===== src/rtl/cache_fill_writer.sv =====
// cache_fill_writer: miss-fill write side of the L2 lookup path.
// Picks a victim way (lowest invalid, else tree pseudo-LRU), writes back a
// dirty victim through a valid/ready handshake, then installs the new tag
// and line. Owns per-set valid, dirty and PLRU state.
module cache_fill_writer #(
    parameter int WAYS       = 8,
    parameter int TAG_BITS   = 10,
    parameter int DATA_BITS  = 9,
    parameter int INDEX_BITS = 4
) (
    input  logic                     clk,
    input  logic                     reset,
    input  logic                     fill_req,
    input  logic [INDEX_BITS-1:0]    fill_index,
    input  logic [TAG_BITS-1:0]      fill_tag,
    input  logic [DATA_BITS-1:0]     fill_data,
    input  logic                     fill_dirty,
    output logic                     fill_ack,
    output logic [$clog2(WAYS)-1:0]  fill_way,
    input  logic                     hit_valid,
    input  logic [INDEX_BITS-1:0]    hit_index,
    input  logic [$clog2(WAYS)-1:0]  hit_way,
    input  logic [INDEX_BITS-1:0]    valid_rd_index,
    output logic [WAYS-1:0]          valid_out,
    output logic                     arr_rd_en,
    output logic [INDEX_BITS-1:0]    arr_rd_index,
    output logic [$clog2(WAYS)-1:0]  arr_rd_way,
    input  logic [TAG_BITS-1:0]      arr_rd_tag,
    input  logic [DATA_BITS-1:0]     arr_rd_data,
    output logic                     wb_valid,
    input  logic                     wb_ready,
    output logic [INDEX_BITS-1:0]    wb_index,
    output logic [TAG_BITS-1:0]      wb_tag,
    output logic [DATA_BITS-1:0]     wb_data,
    output logic                     arr_wr_en,
    output logic [INDEX_BITS-1:0]    arr_wr_index,
    output logic [$clog2(WAYS)-1:0]  arr_wr_way,
    output logic [TAG_BITS-1:0]      arr_wr_tag,
    output logic [DATA_BITS-1:0]     arr_wr_data
);

    localparam int WAY_W = $clog2(WAYS);
    localparam int SETS  = 2 ** INDEX_BITS;

    typedef enum logic [2:0] {
        IDLE,
        SELECT,
        RDWAIT,
        WRITEBACK,
        WRITE
    } state_t;

    state_t state, state_next;

    // Latched fill request
    logic [INDEX_BITS-1:0] req_index;
    logic [TAG_BITS-1:0]   req_tag;
    logic [DATA_BITS-1:0]  req_data;
    logic                  req_dirty;

    // Victim chosen in SELECT, used by WRITE
    logic [WAY_W-1:0]      vic_way;

    // Per-set state; PLRU is a heap-ordered tree, node 0 = root,
    // children of node n are 2n+1 (lower half) and 2n+2 (upper half).
    logic [WAYS-1:0]       valid_q [SETS];
    logic [WAYS-1:0]       dirty_q [SETS];
    logic [WAYS-2:0]       plru_q  [SETS];

    logic                  hit_same;
    logic [WAYS-2:0]       hit_plru_next;
    logic [WAYS-2:0]       sel_plru;
    logic [WAYS-2:0]       wr_plru_next;
    logic [WAY_W-1:0]      sel_way;
    logic                  sel_evict;

    // Touch: walk from the leaf of 'way' up to the root, making every node
    // on the path point at the sibling subtree.
    function automatic logic [WAYS-2:0] plru_touch(input logic [WAYS-2:0] bits,
                                                   input logic [WAY_W-1:0] way);
        logic [WAYS-2:0] r;
        int idx;
        int par;
        r   = bits;
        idx = int'(way) + WAYS - 1;
        for (int l = 0; l < WAY_W; l++) begin
            par    = (idx - 1) / 2;
            // Odd heap index = lower child, so point the parent upward.
            r[par] = (idx % 2) == 1;
            idx    = par;
        end
        return r;
    endfunction

    // Victim: follow the node bits from the root down to a leaf.
    function automatic logic [WAY_W-1:0] plru_victim(input logic [WAYS-2:0] bits);
        int node;
        node = 0;
        for (int l = 0; l < WAY_W; l++) begin
            node = 2 * node + 1 + int'(bits[node]);
        end
        return WAY_W'(node - (WAYS - 1));
    endfunction

    // A same-cycle hit to the set being filled is forwarded so that both the
    // victim choice in SELECT and the fill touch in WRITE see it (hit first).
    assign hit_same      = hit_valid && (hit_index == req_index);
    assign hit_plru_next = plru_touch(plru_q[hit_index], hit_way);
    assign sel_plru      = hit_same ? hit_plru_next : plru_q[req_index];
    assign wr_plru_next  = plru_touch(sel_plru, vic_way);

    // Victim select: lowest-numbered invalid way, else the PLRU way.
    always_comb begin
        sel_way = plru_victim(sel_plru);
        for (int i = WAYS - 1; i >= 0; i--) begin
            if (!valid_q[req_index][i]) begin
                sel_way = WAY_W'(i);
            end
        end
        sel_evict = valid_q[req_index][sel_way] && dirty_q[req_index][sel_way];
    end

    // Next-state and strobe decode.
    always_comb begin
        state_next = state;
        arr_rd_en  = 1'b0;
        wb_valid   = 1'b0;
        arr_wr_en  = 1'b0;
        fill_ack   = 1'b0;
        case (state)
            IDLE: begin
                if (fill_req) begin
                    state_next = SELECT;
                end
            end
            SELECT: begin
                if (sel_evict) begin
                    arr_rd_en  = 1'b1;
                    state_next = RDWAIT;
                end else begin
                    state_next = WRITE;
                end
            end
            RDWAIT: begin
                state_next = WRITEBACK;
            end
            WRITEBACK: begin
                wb_valid = 1'b1;
                if (wb_ready) begin
                    state_next = WRITE;
                end
            end
            WRITE: begin
                arr_wr_en  = 1'b1;
                fill_ack   = 1'b1;
                state_next = IDLE;
            end
            default: begin
                state_next = IDLE;
            end
        endcase
    end

    assign arr_rd_index = req_index;
    assign arr_rd_way   = sel_way;
    assign arr_wr_index = req_index;
    assign arr_wr_way   = vic_way;
    assign arr_wr_tag   = req_tag;
    assign arr_wr_data  = req_data;
    assign fill_way     = vic_way;
    assign valid_out    = valid_q[valid_rd_index];

    // State register.
    always_ff @(posedge clk) begin
        if (reset) begin
            state <= IDLE;
        end else begin
            state <= state_next;
        end
    end

    // Capture the fill request when it is accepted in IDLE.
    always_ff @(posedge clk) begin
        if (reset) begin
            req_index <= '0;
            req_tag   <= '0;
            req_data  <= '0;
            req_dirty <= 1'b0;
        end else if (state == IDLE && fill_req) begin
            req_index <= fill_index;
            req_tag   <= fill_tag;
            req_data  <= fill_data;
            req_dirty <= fill_dirty;
        end
    end

    // Hold the victim way from SELECT through WRITE.
    always_ff @(posedge clk) begin
        if (reset) begin
            vic_way <= '0;
        end else if (state == SELECT) begin
            vic_way <= sel_way;
        end
    end

    // Register the victim line returned by the array for the writeback offer.
    always_ff @(posedge clk) begin
        if (reset) begin
            wb_index <= '0;
            wb_tag   <= '0;
            wb_data  <= '0;
        end else if (state == RDWAIT) begin
            wb_index <= req_index;
            wb_tag   <= arr_rd_tag;
            wb_data  <= arr_rd_data;
        end
    end

    // Valid/dirty update on commit; hits never change these bits.
    always_ff @(posedge clk) begin
        if (reset) begin
            for (int s = 0; s < SETS; s++) begin
                valid_q[s] <= '0;
                dirty_q[s] <= '0;
            end
        end else if (state == WRITE) begin
            valid_q[req_index][vic_way] <= 1'b1;
            dirty_q[req_index][vic_way] <= req_dirty;
        end
    end

    // PLRU update; the later fill write overrides the hit write on the same
    // set, and already contains the hit touch through sel_plru.
    always_ff @(posedge clk) begin
        if (reset) begin
            for (int s = 0; s < SETS; s++) begin
                plru_q[s] <= '0;
            end
        end else begin
            if (hit_valid) begin
                plru_q[hit_index] <= hit_plru_next;
            end
            if (state == WRITE) begin
                plru_q[req_index] <= wr_plru_next;
            end
        end
    end

endmodule


===== config.mk =====
export PLATFORM = asap7
export DESIGN_NAME = cache_fill_writer
export DESIGN_NICKNAME = d
export VERILOG_FILES = /design/src/rtl/cache_fill_writer.sv
export SDC_FILE = /design/constraint.sdc
export NUM_CORES = 1
export LEC_CHECK = 0
export BUFFER_PORTS_ARGS = -buffer_cell BUFx4_ASAP7_75t_R
export CAP_MARGIN = 20
export CORE_AREA = 1 1 18.2 35.4
export CORNER = TC
export DETAILED_ROUTE_END_ITERATION = 8
export DIE_AREA = 0 0 19.2 36.4
export PLACE_DENSITY = 0.88
export SLEW_MARGIN = 10
export SYNTH_ARGS = -nofsm -noshare
export SYNTH_HDL_FRONTEND = slang
export SYNTH_SLANG_ARGS = --single-unit

===== constraint.sdc =====
# times in ps, capacitances in fF
create_clock -name clk -period 710 [get_ports clk]
set_clock_uncertainty 20 [all_clocks]
set_input_delay 71 -clock clk [delete_from_list [all_inputs] [get_ports clk]]
set_output_delay 71 -clock clk [all_outputs]
set_load 10 [all_outputs]

; Yosys cells after proc, flatten, opt, wreduce, memory -nomap -nowiden
; Memories as Yosys holds them, arrays and structs flattened. A register that Yosys moved wholly into a read port is not among the register bits.
; Cells that the tools add are included.
[op_classes]
n_addsub = 22
mul = 0
div = 0
n_lt_le_gt_ge = 17
n_eq_ne = 13
n_shift = 0
mux = 73
bitwise_logic = 12
reduce_logical = 16
[ops]
columns = operator, count
row1 = 32-bit by 1-bit adder with 32-bit output, 6
row2 = "32-bit by 1-bit >= comparator with 1-bit output, second input constant", 6
row3 = "32-bit by 5-bit less-than comparator with 1-bit output, second input constant", 6
row4 = "32-bit by 2-bit subtractor with 32-bit output, second input constant", 4
row5 = 7-bit bitwise mux, 6
row6 = 4-bit 2-to-1 mux, 10
row7 = 8-bit 2-to-1 mux, 5
row8 = 3-bit 2-to-1 mux, 11
row9 = 1-bit 2-to-1 mux, 26
row10 = 1-bit demux with 3-bit select, 7
row11 = 7-bit 2-to-1 mux, 3
row12 = 8-bit OR reduction, 2
row13 = 7-bit OR reduction, 2
row14 = "6-bit by 2-bit subtractor with 7-bit output, second input constant", 2
row15 = 1-bit bitwise AND, 12
row16 = 1-bit binary-select mux with 3-bit select, 4
row17 = "2-bit equality test, second input constant", 6
row18 = 3-bit one-hot mux with 4 select lines, 1
row19 = "5-bit by 1-bit subtractor with 6-bit output, second input constant", 2
row20 = "3-bit by 4-bit adder with 5-bit output, second input constant", 2
row21 = 1-bit logical AND, 10
row22 = "3-bit by 4-bit less-than comparator with 1-bit output, second input constant", 2
row23 = "3-bit by 2-bit equality test with 1-bit output, second input constant", 2
row24 = 4-bit by 1-bit adder with 5-bit output, 1
row25 = other kinds (14), 15
[word_totals]
ff_bits = 53
latch_bits = 0
mem_bits_rw = 368
romBits = 0
out_inout_bits = 71
elab_cells = 165
n_memories = 3
[memory_table]
columns = name, depth, word_bits, read_ports, rd_clocked_by_memory_dff, write_ports, line
row1 = dirty_q, 16, 8, 1, 1, 16, 67  ; logic [WAYS-1:0] dirty_q [SETS];
row2 = valid_q, 16, 8, 2, 1, 16, 66  ; logic [WAYS-1:0] valid_q [SETS];
row3 = plru_q, 16, 7, 2, 1, 16, 68  ; logic [WAYS-2:0] plru_q [SETS];

; Logic depth before layout (Yosys ltp)
; Gate-level depths: netlist (run 1).
[logic_depth]
word_depth = 40
depth_mapped = 17

; Least setup slack after synthesis (run 1)
; No wires, ideal clock.
[synth_path]
path_type = input -> output
from = in hit_index[0]
to = out arr_rd_en
arrival_time_ps = 524.6
required_time_ps = 619.0
path_slack_ps = 94.4
path_stages = 15
path_buffers = 3
path_cell_list = BUFx6f -> INVx3 -> BUFx6f -> OA211x2 -> OA21x2 -> OR4x1 -> AO32x1 -> OA211x2 -> OR4x1 -> AO32x1 -> BUFx6f -> OR4x1 -> AO21x1 -> AOI22x1 -> AND4x2
[synth_via]
elab_chain_cells = 28
word_cells_on_any_way = 36
classes_between = add/sub (6) / order compare (2) / eq/ne (1) / mux (24) / reduce/logical (2) / memory (1)
[synth_lines]
columns = element, line
row1 = "start, declared", 21  ; input logic [INDEX_BITS-1:0] hit_index,
row2 = memory read 16 x 7 bit, --
row3 = 7-bit bitwise mux (3 in a row), 89  ; r[par] = (idx % 2) == 1;
row4 = 7-bit 2-to-1 mux *, 109  ; assign sel_plru = hit_same ? hit_plru_next : plru_q[req_index];
row5 = 1-bit by 1-bit adder with 2-bit output, 100  ; node = 2 * node + 1 + int'(bits[node]);
row6 = 2-bit by 4-bit less-than comparator with 1-bit output (implied by the code) or 1-bit binary-select mux with 3-bit select (tied branches), 100
row7 = 1-bit 2-to-1 mux (implied by the code) (2 in a row), 100
row8 = 4-bit by 1-bit adder with 5-bit output, 100
row9 = 5-bit by 4-bit less-than comparator with 1-bit output (implied by the code) or 1-bit binary-select mux with 3-bit select (tied branches), 100
row10 = 1-bit 2-to-1 mux (implied by the code) (2 in a row), 100
row11 = 3-bit by 1-bit adder with 3-bit output *, 100
row12 = 3-bit subtractor *, 102  ; return WAY_W'(node - (WAYS - 1));
row13 = 3-bit 2-to-1 mux * (8 in a row), 116  ; if (!valid_q[req_index][i]) begin
row14 = 1-bit binary-select mux with 3-bit select, 120  ; sel_evict = valid_q[req_index][sel_way] && dirty_q[req_index][sel_way];
row15 = 1-bit 2-to-1 mux (implied by the code), 120
row16 = 1-bit logical AND *, 120
row17 = 1-bit 2-to-1 mux *, 137  ; if (sel_evict) begin
row18 = 1-bit 2-to-1 mux *, 130  ; case (state)
row19 = "end, declared", 25  ; output logic arr_rd_en,
; Mark *: on every way between the ends. The rest lies on a longest branch, timed or not. The select of a mux whose other input is x is not followed.

==> results of run 1 <==
power by group:
part           internal (mW)  switching, mW
clock network          0.244          0.263
registers              0.732         0.0220
logic                  0.190          0.300
total                   1.17          0.585
flip-flops by register name (all words and copies together) (netlist names), named ones only:
register and flops:
arr_wr_tag 10, valid_q 128, wb_index 4, arr_rd_index 4, arr_wr_way 3, arr_wr_data 9
dirty_q 128, plru_q 112, state 3, wb_tag 10, wb_data 9, req_dirty 1
per-layer routing:
metal  GRT usage, %  vias to the layer above  routed length [um]
M7            0.421                        -                  34
M5             12.2                       14                1230
M4             3.66                      755                1490
M6           0.0999                       12                   9
M2             30.7                    15300                2380
M3             40.8                     3197                5650
M1                -                    10400                   -
worst min-delay path by stage:
stage                         startpoint              to  slack [ps]  depth (start not counted)
after floorplan           valid_q[11][0]  valid_q[11][0]          33                          1
after global placement    valid_q[11][6]  valid_q[11][6]          35                          1
after detailed placement  valid_q[11][6]  valid_q[11][6]          36                          1
after CTS                     fill_dirty       req_dirty           7                          3
after global routing         fill_tag[9]   arr_wr_tag[9]           5                          3
final                        fill_tag[9]   arr_wr_tag[9]           7                          3
area by class of cell:
cell class | instances | area, um2
timing repair buffer | 242 | 25.8
fill | 2736 | 209
multi-input combinational | 1864 | 197
tap | 254 | 7.41
clock inverter | 11 | 1.79
sequential | 425 | 124
clock buffer | 26 | 7.76
inverter | 378 | 16.8
what timing repair did:
item / 4_1_cts / 5_1_grt
cloned: 7 / 0
gates resized for setup: 46 / 2
hold buffers: 26 / 0
setup buffers: 15 / 0
pin swaps: 14 / 3
endpoints found under the hold margin: 30 / 0
endpoints found under the setup margin: 2 / 1
cell families (layout without fill, tap and decap cells):
| logic type | Yosys count | after routing |
|---|---|---|
| AOI/OAI and AO/OA | 1020 | 1020 |
| and+or+nand+nor | 841 | 841 |
| buffers and inverters | 661 | 657 |
| DFF | 425 | 425 |
| xor gates and xnor gates | 3 | 3 |
critical path, delay by kind of cell (launching register included):
kind	cells	cell delay, ps
compound gates	8	261
buf+inv	4	106
flops	1	90
simple gates	2	71
cell usage in the layout, fill, tap and decap left out, types with 52 or more instances in the layout:
cell      instances
AND2x2          147
AND3x1           55
AO21x1          180
AO221x1          63
AO222x2          57
AO32x1           99
AOI21x1          66
BUFx3            56
BUFx4           128
DFFHQNx1        420
INVx1           372
NAND2x1         291
NOR2x1          100
OA211x2         277
OA21x2          121
OAI21x1          52
OR3x1           155
per-stage QoR:
stage	hold WS [ps]	TNS, ps
after floorplan	33.3	0
after global placement	35.0	0
after detailed placement	35.5	0
after CTS	6.66	-22.4
after global routing	5.15	-40.5
final	7.41	-33.5
==> results.sh, run 1 <==
export IMPL_cts_buffers=21
export IMPL_tightest_slew_ps=270
export IMPL_period_minus_slack_ps=744
export IMPL_relSlewSlack_pct=15.6
export IMPL_reg2reg_depth=9
export IMPL_drv_cap=0
export IMPL_first_iter_violations=1035
export IMPL_clk_pin_slew_ps=29
export IMPL_endpoint="arr_rd_en"
export IMPL_min_period_over_period_pct=105
export IMPL_clk_path_buf_depth=3
export IMPL_max_freq_ghz=1.34
export IMPL_instances_no_fill=3200
export IMPL_layout_drive_gt1_share_pct=32.9
export IMPL_yosysUniqueCellTypes=42
export IMPL_cp_required_ps=619
export IMPL_clk_latency_ps=101
export IMPL_grt_pass1_wl_mm=15.4
export IMPL_ys_ff_latch=425
export IMPL_die_h_um=36.4
export IMPL_critical_path_class="reg -> out"
export IMPL_cellPowerDensity_nw_per_um2=4600
export IMPL_yosysWarnings=1
export IMPL_arrival_ps=653
export IMPL_routed_via_density=9.26
export IMPL_syn_area_per_cell_um2=0.122
export IMPL_regToRegSetupSlack_ps=132
export IMPL_status="finished, violations left"
export IMPL_violations="negative setup slack"
export IMPL_drc_errors=0
export IMPL_hold_path_class="in -> reg"
export IMPL_cts_root_buf="BUFx8"
export IMPL_gp_congestion=0.670
export IMPL_syn_inst=2950
export IMPL_fin_area_um2=380
export IMPL_dp_cells=3115
export IMPL_ys_top_cells_by_area="DFFHQNx1 35%, OA211x2 9.0%, NAND2x1 7.1%"
export IMPL_cts_tree="done"
export IMPL_fin_util_pct=64.6
export IMPL_synthSimpleGateAreaFrac_pct=21.0
export IMPL_synth_top_cells_by_count="425 x DFFHQNx1, 374 x INVx1, 293 x NAND2x1, 277 x OA211x2, 257 x BUFx2"
export IMPL_yosys_area_top_type="DFFHQNx1"
export IMPL_synth_area_um2=359
export IMPL_antenna_left=0
export IMPL_grt_total_usage_pct=18.1
export IMPL_cpMostUsedCell="OA211x2"
export IMPL_htreeDepth=1
export IMPL_cp_end_kind="output port"
export IMPL_dieArea_um2=699
export IMPL_crit_path_cell_trace="BUFx12f -> BUFx12f -> OA211x2 -> OR3x1 -> OA211x2 -> AO21x2 -> OA211x2 -> AO32x1 -> BUFx6f -> OA21x2 -> OA21x2 -> AOI22x1 -> AND4x2 -> BUFx6f"
export IMPL_synth_compound_area_share_pct=33.6
export IMPL_core_area_um2=589
export IMPL_synth_xor_area_share_pct=0.134
export IMPL_critical_path_slowest_cell="DFFHQNx3"
export IMPL_syn_nets=3009
export IMPL_grt_pass1_vias=26900
export IMPL_finalSetupViolations=1
export IMPL_std_cell_rows=127
export IMPL_slowest_delay_ps=90
export IMPL_synth_async_reset_ratio_pct=0
export IMPL_ys_seq_area_share_pct=34.5
export IMPL_finalHoldViolations=0
export IMPL_start_util_pct=60.9
export IMPL_syn_to_final_growth_pct=5.98
export IMPL_synth_largest_type_area_fraction_pct=34.5
export IMPL_drt_wl_total_mm=10.8
export IMPL_worst_slack_ps=-33.5
export IMPL_insertedDiodeCount=0
export IMPL_synthAdderAreaFrac_pct=0
export IMPL_critPathLaunchType="register"
export IMPL_die_w_um=19.2
export IMPL_yosysMostFrequentCell="DFFHQNx1"
export IMPL_grt_max_degree=95
export IMPL_dr_pass1_iters=5
export IMPL_num_io_pins=130
export IMPL_grt_overflow_total=0
export IMPL_reg2reg_to="plru_q[9][6]"
export IMPL_place_ws_ps=18.3
export IMPL_port_buffer_count=129
export IMPL_wire_per_inst_um=3.37
export IMPL_leakage_nw=356
export IMPL_ir_drop_mv=2.30
export IMPL_worst_r2r_startpoint="state[0]"
export IMPL_critPathMaxFanout=28
export IMPL_num_vias=29600
export IMPL_synth_flop_cell="DFFHQNx1"
export IMPL_place_area_um2=365
export IMPL_cts_sinks=425
export IMPL_synth_comb_area_leader="compound AO/OA/AOI/OAI gates"
export IMPL_rsz0062_at_grt="true"
export IMPL_dp_hpwl_mm=7.44
export IMPL_slew_violations=0
export IMPL_fin_nets=2991
export IMPL_finalPower_mw=1.75
Power figures use the tool's default switching activity.
==> run 2: changes to the inputs <==
CORE_AREA = 2 2 18.5 35.1   (was 1 1 18.2 35.4)
DIE_AREA = 0 0 20.5 37.1   (was 0 0 19.2 36.4)
PLACE_DENSITY = 0.94   (was 0.88)
clock period = 950 ps   (was 710 ps; I/O delays follow)
==> run 2 against run 1 <==
The flow now finishes without violations; register-to-register slack improved by 150 ps; sequential share of layout area increased by 0.95 points; worst setup slack better by 84 ps; global-route usage fell by 3.9 points; clock power down 29%; clock-buffer cell count is 6 higher; largest cell class unchanged; largest power group unchanged.
==> results.sh, run 2 (synthesis gave the netlist of run 1 again) <==
export IMPL_status="finished clean"
export IMPL_tns_ps=0
export IMPL_m2_length_mm=2.62
export IMPL_leakage_nw=339
export IMPL_clk_latency_ps=102
export IMPL_crit_path_cell_trace="BUFx10 -> BUFx24 -> OA211x2 -> OR3x1 -> OA211x2 -> AO21x1 -> OA211x2 -> AO32x1 -> OR4x1 -> AO21x1 -> AOI22x1 -> AND4x2 -> BUFx4"
export IMPL_cts_resized=0
export IMPL_cts_root_buf="BUFx8"
export IMPL_insertedDiodeCount=0
export IMPL_syn_to_final_growth_pct=2.97
export IMPL_first_iter_violations=1105
export IMPL_arrival_ps=784
export IMPL_nFillCells=2365
export IMPL_grt_max_degree=161
export IMPL_drv_cap=0
export IMPL_clk_path_buf_depth=3
export IMPL_hold_start="fill_index[0]"
export IMPL_rsz0062_at_grt="false"
export IMPL_fin_nets=2907
export IMPL_relSlewSlack_pct=13.9
export IMPL_ir_drop_mv=4.05
export IMPL_start_util_pct=66.3
export IMPL_critical_path_class="reg -> out"
export IMPL_core_area_um2=541
export IMPL_critPathMaxFanout=93
export IMPL_dieArea_um2=761
export IMPL_tightest_slew_ps=276
export IMPL_num_vias=28900
export IMPL_dp_hpwl_mm=6.29
export IMPL_fin_area_um2=369
export IMPL_std_cell_rows=122
export IMPL_slowest_delay_ps=80
export IMPL_top_regs="dirty_q (128), valid_q (128), plru_q (112)"
export IMPL_port_buffer_count=129
export IMPL_routed_via_density=9.29
export IMPL_critPathLaunchType="register"
export IMPL_hold_path_class="in -> reg"
export IMPL_die_w_um=20.5
export IMPL_htreeDepth=1
export IMPL_finalSetupViolations=0
export IMPL_num_io_pins=130
export IMPL_critical_path_slowest_cell="DFFHQNx3"
export IMPL_layout_commonest_cell="DFFHQNx1"
export IMPL_die_h_um=37.1
export IMPL_period_minus_slack_ps=899
export IMPL_grt_pass1_vias=24900
export IMPL_layout_drive_gt1_share_pct=30.6
export IMPL_grt_overflow_total=0
export IMPL_cts_sinks=425
export IMPL_place_area_um2=360
export IMPL_cp_end_kind="output port"
export IMPL_cts_buffers=21
export IMPL_grt_pass1_wl_mm=13.9
export IMPL_cpMostUsedCell="OA211x2"
export IMPL_final_cell_mix="421 x DFFHQNx1, 372 x INVx1, 293 x NAND2x1"
export IMPL_antenna_left=0
export IMPL_drt_wl_total_mm=9.45
export IMPL_max_freq_ghz=1.11
export IMPL_gp_congestion=0.641
export IMPL_cellPowerDensity_nw_per_um2=3410
export IMPL_cts_setup_buffers=0
export IMPL_dr_wl_m3_mm=4.51
export IMPL_dr_pass1_iters=5
export IMPL_cts_tree="done"
export IMPL_min_period_over_period_pct=94.7
export IMPL_finalHoldViolations=0
export IMPL_wl_m4_mm=1.96
export IMPL_place_ws_ps=137
export IMPL_cp_required_ps=835
export IMPL_grt_total_usage_pct=14.2
export IMPL_holdBufCountCts=0
export IMPL_slew_violations=0
export IMPL_wire_per_inst_um=3.04
export IMPL_top_layer="M6"
export IMPL_drc_errors=0
export IMPL_clk_pin_slew_ps=20
export IMPL_worst_slack_ps=50.8
## run 2: changes by cell type in the layout (fill, tap and decap cells not counted), sizes merged
| cell | change |
|---|---|
| BUF | -78 |
| CKINVDC | -3 |
| INV | -3 |
## run 2: critical path: cells and delay by family, from the launching register on
family / cells / cell delay, ps
AOI/OAI and AO/OA: 7 / 301
buffers and inverters: 3 / 113
and+or+nand+nor: 3 / 119
DFF: 1 / 80
## run 2: power by group
group,switching (mW),internal [mW],total (mW)
Clock,0.185,0.173,0.359
Combinational,0.207,0.128,0.336
Sequential,0.0173,0.548,0.565
Total,0.410,0.850,1.26
## run 2: path summary, 6_finish.rpt
path	end	cells after the start	slack (ps)
max	arr_rd_en	13	51
min	register	2	13
max reg2reg	state[2]	12	282
min reg2reg	valid_q[11][0]	1	35
## run 2: metrics by stage
step | hold WS [ps] | utilization [%] | instances | power (mW)
final | 12.9 | 68.3 | 3106 | 1.26
after global routing | 10.8 | 68.3 | 3106 | 1.28
after CTS | 13.5 | 68.2 | 3104 | 1.25
after detailed placement | 35.4 | 66.6 | 3067 | 0.909
after global placement | 34.9 | 66.6 | 3067 | 0.906
after floorplan | 33.3 | - | 2950 | 0.860
## run 2: cell type report
| type | instances | area (um2) | area share, % |
|---|---|---|---|
| Tap cell | 244 | 7.12 | 1.93 |
| Clock inverter | 5 | 0.510 | 0.138 |
| Inverter | 378 | 16.7 | 4.51 |
| Timing Repair Buffer | 158 | 16.9 | 4.58 |
| Multi-Input combinational cell | 1864 | 196 | 53.2 |
| Clock buffer | 32 | 7.81 | 2.12 |
| Sequential cell | 425 | 124 | 33.6 |
## run 2: per-layer routing
layer / global-route usage (%) / vias to the layer above
M1: - / 10200
M2: 31.1 / 15000
M7: 0 / -
M6: 0.0247 / 0
M4: 6.65 / 384
M5: 3.09 / 14
M3: 28.4 / 3285
==> run 3: changes to the inputs <==
BUFFER_PORTS_ARGS = -buffer_cell BUFx2_ASAP7_75t_R   (was -buffer_cell BUFx4_ASAP7_75t_R)
GPL_ROUTABILITY_DRIVEN = 0   (was unset)
PLACE_DENSITY = 0.93   (was 0.94)
==> run 3 against run 2 <==
Total power is 0.29% higher; first-iteration DRC count shrank 4.0%; sequential cell count stayed put; highest routed layer unchanged; worst setup slack worse by 3.6 ps; clock power up 3%; maximum frequency fell by 0.40%.
==> results.sh, run 3 (synthesis gave the netlist of run 1 again) <==
export IMPL_grt_max_degree=167
export IMPL_reg2reg_depth=12
export IMPL_die_h_um=37.1
export IMPL_crit_buf_inv=2
export IMPL_fin_nets=2907
export IMPL_num_vias=28800
export IMPL_critical_path_slowest_cell="OA211x2"
export IMPL_tightest_slew_ps=270
export IMPL_finalHoldViolations=0
export IMPL_min_period_over_period_pct=95.0
export IMPL_period_minus_slack_ps=903
export IMPL_first_iter_violations=1061
export IMPL_cp_required_ps=835
export IMPL_holdBufCountCts=0
export IMPL_grt_pass1_vias=24900
export IMPL_syn_to_final_growth_pct=2.12
export IMPL_regToRegSetupSlack_ps=280
export IMPL_insertedDiodeCount=0
export IMPL_start_util_pct=66.3
export IMPL_max_freq_ghz=1.11
export IMPL_finalSetupViolations=0
export IMPL_wire_per_inst_um=3.06
export IMPL_htreeDepth=1
export IMPL_final_cell_mix="421 x DFFHQNx1, 372 x INVx1, 293 x NAND2x1"
export IMPL_cts_buffers=21
export IMPL_arrival_ps=788
export IMPL_dieArea_um2=761
export IMPL_dp_hpwl_mm=6.29
export IMPL_std_cell_rows=122
export IMPL_dr_pass1_iters=5
export IMPL_crit_path_cell_trace="BUFx10 -> OA211x2 -> OA21x2 -> AO21x1 -> AO21x1 -> NAND2x1 -> OR5x1 -> AND4x1 -> OA21x2 -> AOI211x1 -> AOI22x1 -> AND4x2 -> BUFx2"
export IMPL_clk_pin_slew_ps=20
export IMPL_top_regs="dirty_q (128), valid_q (128), plru_q (112)"
export IMPL_critical_path_class="reg -> out"
export IMPL_grt_pass1_wl_mm=14.0
export IMPL_grt_total_usage_pct=14.3
export IMPL_clk_latency_ps=104
export IMPL_hold_depth=2
export IMPL_num_io_pins=130
export IMPL_routed_via_density=9.28
export IMPL_tns_ps=0
export IMPL_layout_drive_gt1_share_pct=30.6
export IMPL_antenna_left=0
export IMPL_cts_sinks=425
export IMPL_cts_setup_buffers=0
export IMPL_worst_slack_ps=47.2
export IMPL_grt_overflow_total=0
export IMPL_clk_path_buf_depth=3
export IMPL_core_area_um2=541
export IMPL_leakage_nw=331
export IMPL_relSlewSlack_pct=15.5
export IMPL_critPathMaxFanout=123
export IMPL_drv_cap=0
export IMPL_rsz0062_at_grt="false"
export IMPL_cp_end_kind="output port"
export IMPL_critPathLaunchType="register"
export IMPL_nFillCells=2412
export IMPL_layout_commonest_cell="DFFHQNx1"
export IMPL_dp_cells=3068
export IMPL_place_ws_ps=147
export IMPL_finalPower_mw=1.26
export IMPL_hold_path_class="in -> reg"
export IMPL_die_w_um=20.5
export IMPL_cts_resized=0
export IMPL_cts_root_buf="BUFx8"
export IMPL_crit_family="compound AO/OA/AOI/OAI gates"
export IMPL_drc_errors=0
export IMPL_cellPowerDensity_nw_per_um2=3450
export IMPL_cp_depth=13
export IMPL_instances_no_fill=3106
export IMPL_drt_wl_total_mm=9.50
export IMPL_slew_violations=0
export IMPL_status="finished clean"
export IMPL_slowest_delay_ps=102
export IMPL_port_buffer_count=129
export IMPL_ir_drop_mv=3.06
export IMPL_cts_tree="done"
## run 3: cell count changes in the layout (fill, tap and decap cells not counted)
cell,delta
INVx8,-1
INVx5,+1
CKINVDCx6p67,+2
BUFx2,+124
BUFx3,-1
BUFx6f,+3
INVx3,+1
BUFx4f,-1
BUFx4,-128
## run 3: worst reg2reg max path, delay by kind of cell (launching register included)
family                 cells  stage delay (ps)
AND/OR/NAND/NOR            3              121
AO/OA/AOI/OAI              8              385
buffers and inverters      1               46
flip-flops                 1               86
## run 3: metal layers
layer	wire [um]	track usage, %	vias to the layer above	part of all wire [%]
M7	0	0	-	0
M6	9	0	0	0.095
M5	373	3.63	7	3.9
M4	1980	6.43	321	21
M3	4570	28.7	3402	48
M2	2560	30.7	14900	27
M1	-	-	10200	-
## run 3: final timing paths
check | start | to
setup / recovery | register | arr_rd_en
hold reg to reg | valid_q[11][0] | valid_q[11][0]
setup reg to reg | register | state[1]
hold / removal | fill_tag[6] | arr_wr_tag[6]
## run 3: stage by stage
| stage | cell area (um2) | utilization [%] | hold slack, ps |
|---|---|---|---|
| global route | 366 | 67.8 | 1.04 |
| finish | 366 | 67.8 | 3.98 |
| CTS | 366 | 67.7 | 6.44 |
| floorplan | 359 | - | 33.3 |
| detailed placement | 357 | 66.0 | 34.9 |
| global placement | 357 | 66.0 | 34.5 |
## run 3: final cells by class
cell class | count | area, um2 | share of cell area, %
Multi-Input combinational cell | 1864 | 196 | 53.6
Sequential cell | 425 | 124 | 33.9
Inverter | 378 | 16.7 | 4.55
Timing Repair Buffer | 158 | 13.0 | 3.56
Clock buffer | 29 | 7.92 | 2.16
Tap cell | 244 | 7.12 | 1.94
Clock inverter | 8 | 1.24 | 0.338
## run 3: power breakdown
part | leakage, nW | switching [mW] | internal, mW
Combinational | 224 | 0.206 | 0.119
Sequential | 94.2 | 0.0191 | 0.547
Clock | 13.3 | 0.190 | 0.181
